===== config.mk =====
export PLATFORM = ihp-sg13g2
export DESIGN_NAME = dtlb_lookup_stage
export DESIGN_NICKNAME = d
export VERILOG_FILES = /design/src/rtl/tlb_pkg.sv /design/src/rtl/tlb_cam.sv /design/src/rtl/dtlb_lookup_stage.sv
export SDC_FILE = /design/constraint.sdc
export NUM_CORES = 1
export LEC_CHECK = 0
export ABC_AREA = 1
export BUFFER_PORTS_ARGS = -buffer_cell sg13g2_buf_2
export CORE_ASPECT_RATIO = 1.75
export CORE_MARGIN = 20
export CORE_UTILIZATION = 60
export CTS_CLUSTER_DIAMETER = 80
export DETAILED_ROUTE_END_ITERATION = 12
export GPL_TIMING_DRIVEN = 0
export PLACE_DENSITY = 0.95
export SLEW_MARGIN = 20
export SYNTH_ARGS = -nofsm -noshare
export SYNTH_HDL_FRONTEND = slang
export SYNTH_SLANG_ARGS = --single-unit

===== constraint.sdc =====
create_clock -name clk -period 2 [get_ports clk]
set_input_delay 0 -clock clk [delete_from_list [all_inputs] [get_ports clk]]
set_output_delay 0 -clock clk [all_outputs]
set_load 0.02 [all_outputs]

===== src/rtl/tlb_pkg.sv =====
// Shared types and constants for the data-TLB lookup stage.
package tlb_pkg;

  localparam int unsigned TLB_CNT_W      = 16;
  localparam int unsigned TLB_DATA_W     = 16;
  localparam int unsigned TLB_PAGE_OFF_W = 8;
  localparam int unsigned TLB_PN_W       = TLB_DATA_W - TLB_PAGE_OFF_W;

  typedef enum logic {
    LOOKUP   = 1'b0,
    MISS_REQ = 1'b1
  } tlb_state_e;

  // Entry layout for the default address split.
  typedef struct packed {
    logic                valid;
    logic [TLB_PN_W-1:0] vpn;
    logic [TLB_PN_W-1:0] ppn;
  } tlb_entry_t;

  function automatic logic [TLB_CNT_W-1:0] sat_inc(input logic [TLB_CNT_W-1:0] v);
    return (v == '1) ? v : v + TLB_CNT_W'(1);
  endfunction

endpackage


===== src/rtl/tlb_cam.sv =====
// Fully associative TLB storage: parallel match, victim choice, fill port and flush.
module tlb_cam
  import tlb_pkg::*;
#(
  parameter int unsigned VPN_W   = TLB_PN_W,
  parameter int unsigned PPN_W   = TLB_PN_W,
  parameter int unsigned ENTRIES = 4
) (
  input  logic             clk,
  input  logic             reset,
  input  logic             flush,
  input  logic [VPN_W-1:0] lookup_vpn,
  output logic             hit_c,
  output logic [PPN_W-1:0] hit_ppn_c,
  input  logic             wr_en,
  input  logic [VPN_W-1:0] wr_vpn,
  input  logic [PPN_W-1:0] wr_ppn
);

  localparam int unsigned IDX_W = (ENTRIES > 1) ? $clog2(ENTRIES) : 1;

  typedef struct packed {
    logic             valid;
    logic [VPN_W-1:0] vpn;
    logic [PPN_W-1:0] ppn;
  } entry_t;

  entry_t           entry_q [ENTRIES];
  logic [IDX_W-1:0] rr_ptr_q;
  logic [IDX_W-1:0] victim_c;
  logic             free_c;

  // Match: scanning downwards lets the lowest matching index win.
  always_comb begin
    hit_c     = 1'b0;
    hit_ppn_c = '0;
    for (int i = ENTRIES - 1; i >= 0; i--) begin
      if (entry_q[i].valid && (entry_q[i].vpn == lookup_vpn)) begin
        hit_c     = 1'b1;
        hit_ppn_c = entry_q[i].ppn;
      end
    end
  end

  // Victim: lowest free slot, else the round-robin slot.
  always_comb begin
    free_c   = 1'b0;
    victim_c = rr_ptr_q;
    for (int i = ENTRIES - 1; i >= 0; i--) begin
      if (!entry_q[i].valid) begin
        free_c   = 1'b1;
        victim_c = IDX_W'(i);
      end
    end
  end

  // Flush outranks a fill in the same cycle so a stale translation never lands.
  always_ff @(posedge clk or negedge reset) begin
    if (!reset) begin
      for (int i = 0; i < ENTRIES; i++) entry_q[i] <= '0;
      rr_ptr_q <= '0;
    end else if (flush) begin
      for (int i = 0; i < ENTRIES; i++) entry_q[i].valid <= 1'b0;
      rr_ptr_q <= '0;
    end else if (wr_en) begin
      entry_q[victim_c] <= '{valid: 1'b1, vpn: wr_vpn, ppn: wr_ppn};
      if (!free_c) rr_ptr_q <= IDX_W'(rr_ptr_q + IDX_W'(1));
    end
  end

endmodule


===== src/rtl/dtlb_lookup_stage.sv =====
// TLB lookup pipeline stage: translates memory addresses, stalls and refills on a miss.
// Optional hit/miss counters are built when TLB_PERF_CNT_EN is defined.
module dtlb_lookup_stage
  import tlb_pkg::*;
#(
  parameter  int unsigned DATA_W     = TLB_DATA_W,
  parameter  int unsigned REG_ADDR_W = 3,
  parameter  int unsigned PAGE_OFF_W = TLB_PAGE_OFF_W,
  parameter  int unsigned ENTRIES    = 4,
  localparam int unsigned VPN_W      = DATA_W - PAGE_OFF_W
) (
  input  logic                  clk,
  input  logic                  reset,
  input  logic                  enable_tlblookup,
  input  logic                  valid_input,
  input  logic                  mem_access_input,
  input  logic [DATA_W-1:0]     alu_result,
  input  logic [REG_ADDR_W-1:0] destReg_addr_input,
  input  logic                  we_input,
  input  logic                  flush,
  output logic                  stall_output,
  output logic                  valid_output,
  output logic                  mem_access_output,
  output logic [DATA_W-1:0]     tlblookup_result,
  output logic [REG_ADDR_W-1:0] destReg_addr_output,
  output logic                  we_output,
  output logic                  refill_req,
  output logic [VPN_W-1:0]      refill_vpn,
  input  logic                  refill_ack,
  input  logic [VPN_W-1:0]      refill_ppn,
  output logic [TLB_CNT_W-1:0]  hit_count,
  output logic [TLB_CNT_W-1:0]  miss_count
);

  tlb_state_e       state_q, state_d;
  logic [VPN_W-1:0] va_vpn_c;
  logic [VPN_W-1:0] refill_vpn_q;
  logic [VPN_W-1:0] hit_ppn_c;
  logic             hit_c;
  logic             lookup_c, miss_c, complete_c, fill_c;

  assign va_vpn_c   = alu_result[DATA_W-1:PAGE_OFF_W];
  assign lookup_c   = (state_q == LOOKUP);
  assign miss_c     = lookup_c & valid_input & mem_access_input & ~hit_c;
  assign complete_c = lookup_c & valid_input & (~mem_access_input | hit_c);
  assign fill_c     = (state_q == MISS_REQ) & refill_ack;

  // Both handshake signals decode live state; reset must silence them at once.
  assign stall_output = reset & ((state_q == MISS_REQ) | miss_c);
  assign refill_req   = (state_q == MISS_REQ);
  assign refill_vpn   = refill_vpn_q;

  tlb_cam #(
    .VPN_W  (VPN_W),
    .PPN_W  (VPN_W),
    .ENTRIES(ENTRIES)
  ) u_cam (
    .clk       (clk),
    .reset     (reset),
    .flush     (flush),
    .lookup_vpn(va_vpn_c),
    .hit_c     (hit_c),
    .hit_ppn_c (hit_ppn_c),
    .wr_en     (fill_c),
    .wr_vpn    (refill_vpn_q),
    .wr_ppn    (refill_ppn)
  );

  always_comb begin
    state_d = state_q;
    case (state_q)
      LOOKUP:   if (miss_c) state_d = MISS_REQ;
      MISS_REQ: if (refill_ack) state_d = LOOKUP;
      default:  state_d = LOOKUP;
    endcase
  end

  always_ff @(posedge clk or negedge reset) begin
    if (!reset) begin
      state_q      <= LOOKUP;
      refill_vpn_q <= '0;
    end else begin
      state_q <= state_d;
      if (miss_c) refill_vpn_q <= va_vpn_c;
    end
  end

  // Output register: completed instruction or a bubble, only on stage advance.
  always_ff @(posedge clk or negedge reset) begin
    if (!reset) begin
      valid_output        <= 1'b0;
      mem_access_output   <= 1'b0;
      tlblookup_result    <= '0;
      destReg_addr_output <= '0;
      we_output           <= 1'b0;
    end else if (enable_tlblookup) begin
      if (complete_c) begin
        valid_output        <= 1'b1;
        mem_access_output   <= mem_access_input;
        tlblookup_result    <= mem_access_input ? {hit_ppn_c, alu_result[PAGE_OFF_W-1:0]}
                                                : alu_result;
        destReg_addr_output <= destReg_addr_input;
        we_output           <= we_input;
      end else begin
        valid_output        <= 1'b0;
        mem_access_output   <= 1'b0;
        tlblookup_result    <= '0;
        destReg_addr_output <= '0;
        we_output           <= 1'b0;
      end
    end
  end

`ifdef TLB_PERF_CNT_EN
  logic [TLB_CNT_W-1:0] hit_count_q, miss_count_q;

  always_ff @(posedge clk or negedge reset) begin
    if (!reset) begin
      hit_count_q  <= '0;
      miss_count_q <= '0;
    end else begin
      if (enable_tlblookup & complete_c & mem_access_input) hit_count_q <= sat_inc(hit_count_q);
      if (miss_c) miss_count_q <= sat_inc(miss_count_q);
    end
  end

  assign hit_count  = hit_count_q;
  assign miss_count = miss_count_q;
`else
  assign hit_count  = '0;
  assign miss_count = '0;
`endif

endmodule

==> results.cfg <==
[clock_tree]
clock_tree.htree_level_count = 4
cts.sink_count = 101
cts.clk_slew.worst_paths_ps = 30
clk-insertion-delay-late_ps = 300
root_buffer = buf_8
tritoncts_clock_tree = done
cts_inserted_buffers = 17
max-clock-path-buffers = 2

[placement]
detailedPlacementHpwl_mm = 18.20
placement.io_buffers = 58
placer_congestion_estimate = 0.5733
place.detailed.instances = 818

[die]
die_width_um = 137.3
initial_core_util = 0.6166
core_um2 = 16130
floorplan.die_area_um2 = 28880
chipHeight_um = 210.3
floorplan.io_pins = 99
num_rows = 44
taps_inserted = 0

[timing]
report.final.slew_viol_count = 0
timing.fmax_ghz = 0.5255
finalHoldViolCount = 0
worst-slew-pin-transition_ps = 252.4
skew_ps = 10.21
drv_fanout = 1
final_worst_path_cycle_share = 0.9515
grt_setup_unrepaired = no
timing.setup.tns_ps = 0
report.final.setup_viol = 0
headroom_to_the_max_slew_limit = 0.8993
final.min_clock_period_ps = 1903

[critical_path]
critical_path_required_ps = 2000
endpoint_kind = output port
r2r_end = destReg_addr_output[0]
worst_setup_path_start_kind = flip-flop
crit_type = flip-flop to output port
worst_r2r_path_depth = 14
crit_path_start = u_cam.entry_q[64]
critical_path.reg2reg.startpoint = u_cam.entry_q[64]
endpoint = stall_output
crit_path_max_fanout = 8
critical_path_arrival_ps = 1900
worst-r2r-setup-slack_ps = 100

[logic_synthesis]
yosys_register_bits = 101
synth_area_um2 = 9943
yosysSeqAreaShare = 0.4976
synth_cell_type_count = 30
yosysWarningCount = 1
yosys-top-cells-area = dfrbpq_1, nand2_1, o21ai_1
synth_largest_area_cell = dfrbpq_1
synthesis.area_per_instance_um2 = 14.43
yosys_most_used_dff = dfrbpq_1
synthesized_netlist_cell_count = 689
synth_top_cell_area_share = 0.4976

[pwr]
vdd.ir_drop.worst_mv = 8.702
static-leakage-power_nw = 338.5
totalPowerFinal_mw = 5.714
cellPowerDensity_nw_per_um2 = 460.9

[routing]
detail_route.wl_per_cell_um = 28.04
antenna_violating_nets_post_route = 0
drt-total-wl_mm = 24.82
routed-via-count = 5581
vias_per_cell = 6.306
dr.pass1.iters = 4
drt_drc_violations_left = 0
detailedRoute.firstIterationViolations = 515

[final_layout]
insertedDiodeCount = 0
final_cells = 885
area_growth_from_synthesis_to_final_layout_pct = 24.71
final_nets = 911
fill_cells = 628
layout.area.seq_um2 = 4950
utilization = 0.7689
multi_input_combinational_cell_area_um2 = 3881
layout-drive-gt1-share = 0.1492

[global_route]
maximum_number_of_pins_on_one_net_before_global_route_repair = 17
antenna_found_initial = 0
grt.overflow.total = 0
track_usage = 0.1172
grt_pass1_vias = 5051
grt_first_pass_wirelength_mm = 37.20

[run]
number_of_violations_of_the_max_capacitance_limit = 0

[status]
failed_checks = max-fanout violations
run_status = finished with violations

[worst_hold_path]
hold_class = input port to flip-flop
worst_hold_startpoint = alu_result[8]
[how the worst min path moves through the flow]
stage               cells after the start                    to  slack [ps]
floorplan                               1            refill_req          70
global placement                        2            refill_req         140
detailed placement                      2            refill_req         150
CTS                                     7  tlblookup_result[15]          30
global route                            3         refill_vpn[0]          70
finish                                  5   tlblookup_result[8]          60
[what timing repair did]
action | in CTS | in global routing
hold buffers | 32 | 0
setup buffers | 1 | 6
pin swaps | 2 | 4
hold endpoints to repair | 61 | 0
setup endpoints to repair | 1 | 3
resized for setup | 4 | 4
[layout by cell type (no fill, tap or decap)]
cell type / Yosys / final
nor2b_2: 1 / 1
nor2b_1: 23 / 23
a21oi_2: 1 / 1
dfrbpq_2: 0 / 1
nand3_1: 25 / 25
a21oi_1: 14 / 14
nor3_2: 2 / 2
dlygate4sd3_1: 0 / 32
buf_4: 0 / 2
inv_8: 1 / 1
buf_8: 9 / 11
nor2_1: 50 / 50
buf_1: 51 / 95
and2_1: 3 / 3
and3_1: 1 / 1
nand2b_1: 10 / 10
nor2_2: 4 / 4
buf_16: 2 / 18
a21o_1: 1 / 1
inv_1: 63 / 74
inv_4: 3 / 3
dfrbpq_1: 101 / 100
nand2_2: 25 / 25
buf_2: 2 / 60
nor3_1: 11 / 11
inv_2: 3 / 3
tielo: 1 / 32
xor2_1: 3 / 3
and4_1: 1 / 1
o21ai_1: 92 / 92
xnor2_1: 7 / 7
nand3b_1: 8 / 8
nand2_1: 171 / 171
[power breakdown]
part           internal [mW]  switching (mW)
clock                   1.21           0.616
combinational          0.304           0.414
sequential              3.06           0.108
[cells in the mapped netlist, types with 7 or more instances]
cell type and number:
xnor2_1 7, buf_8 9, buf_1 51, inv_1 63, a21oi_1 14, dfrbpq_1 101
nor2_1 50, nor2b_1 23, nand3_1 25, nor3_1 11, o21ai_1 92, nand2_2 25
nand2_1 171, nand3b_1 8, nand2b_1 10
[area by class of cell]
cell class	count	area share
plain buffers	64	0.05575
multi-input cells	453	0.3130
clock buffers	17	0.06043
repair buffers	137	0.1146
clock inverters	11	0.004829
inverters	70	0.03351
flip-flops and latches	101	0.3992
tie cells	32	0.01873
[sequential cells by signal, summed over array words and instances (netlist names)]
name and flops:
refill_req 1, destReg_addr_output 3, valid_output 1, tlblookup_result 16, u_cam.rr_ptr_q 2, we_output 1, refill_vpn 8, u_cam.entry_q 68
mem_access_output 1
[layer usage]
layer   vias up  wire [um]  global-route usage
Metal1     2567          -                   -
Metal2     2588      12500              0.3301
Metal3      424       8833              0.1408
Metal4        2       3480             0.02700
Metal5        -          3                   0
[worst max-delay path, stage by stage (launching register included)]
cell and delay, ps:
dfrbpq_1 200, xnor2_1 130, nand3_1 160, nor2b_2 100, buf_8 110, nand2_2 70
nand2_2 70, buf_8 100, nor3_2 40, nand2_2 60, buf_8 80, buf_4 110
buf_16 80, buf_4 110, a21oi_1 70, buf_2 100
[cell families after synthesis]
group                  count (synthesis)  synth area share
AND/OR/NAND/NOR                      335            0.2763
buffers and inverters                134            0.1113
AO/OA/AOI/OAI                        108           0.09945
flip-flops                           101            0.4976
XOR/XNOR                              10           0.01460
other                                  1         0.0007299
[through the flow]
stage | hold WS (ps) | area (um2) | setup slack [ps]
after floorplan | 73.82 | 10170 | 789.6
after global placement | 142.6 | 10690 | 565.3
after detailed placement | 147.1 | 10980 | 57.62
after CTS | 31.80 | 12330 | 13.05
after global routing | 65.52 | 12400 | 12.78
final | 55.04 | 12400 | 96.90
No activity file was read; power rests on OpenSTA's default activity.
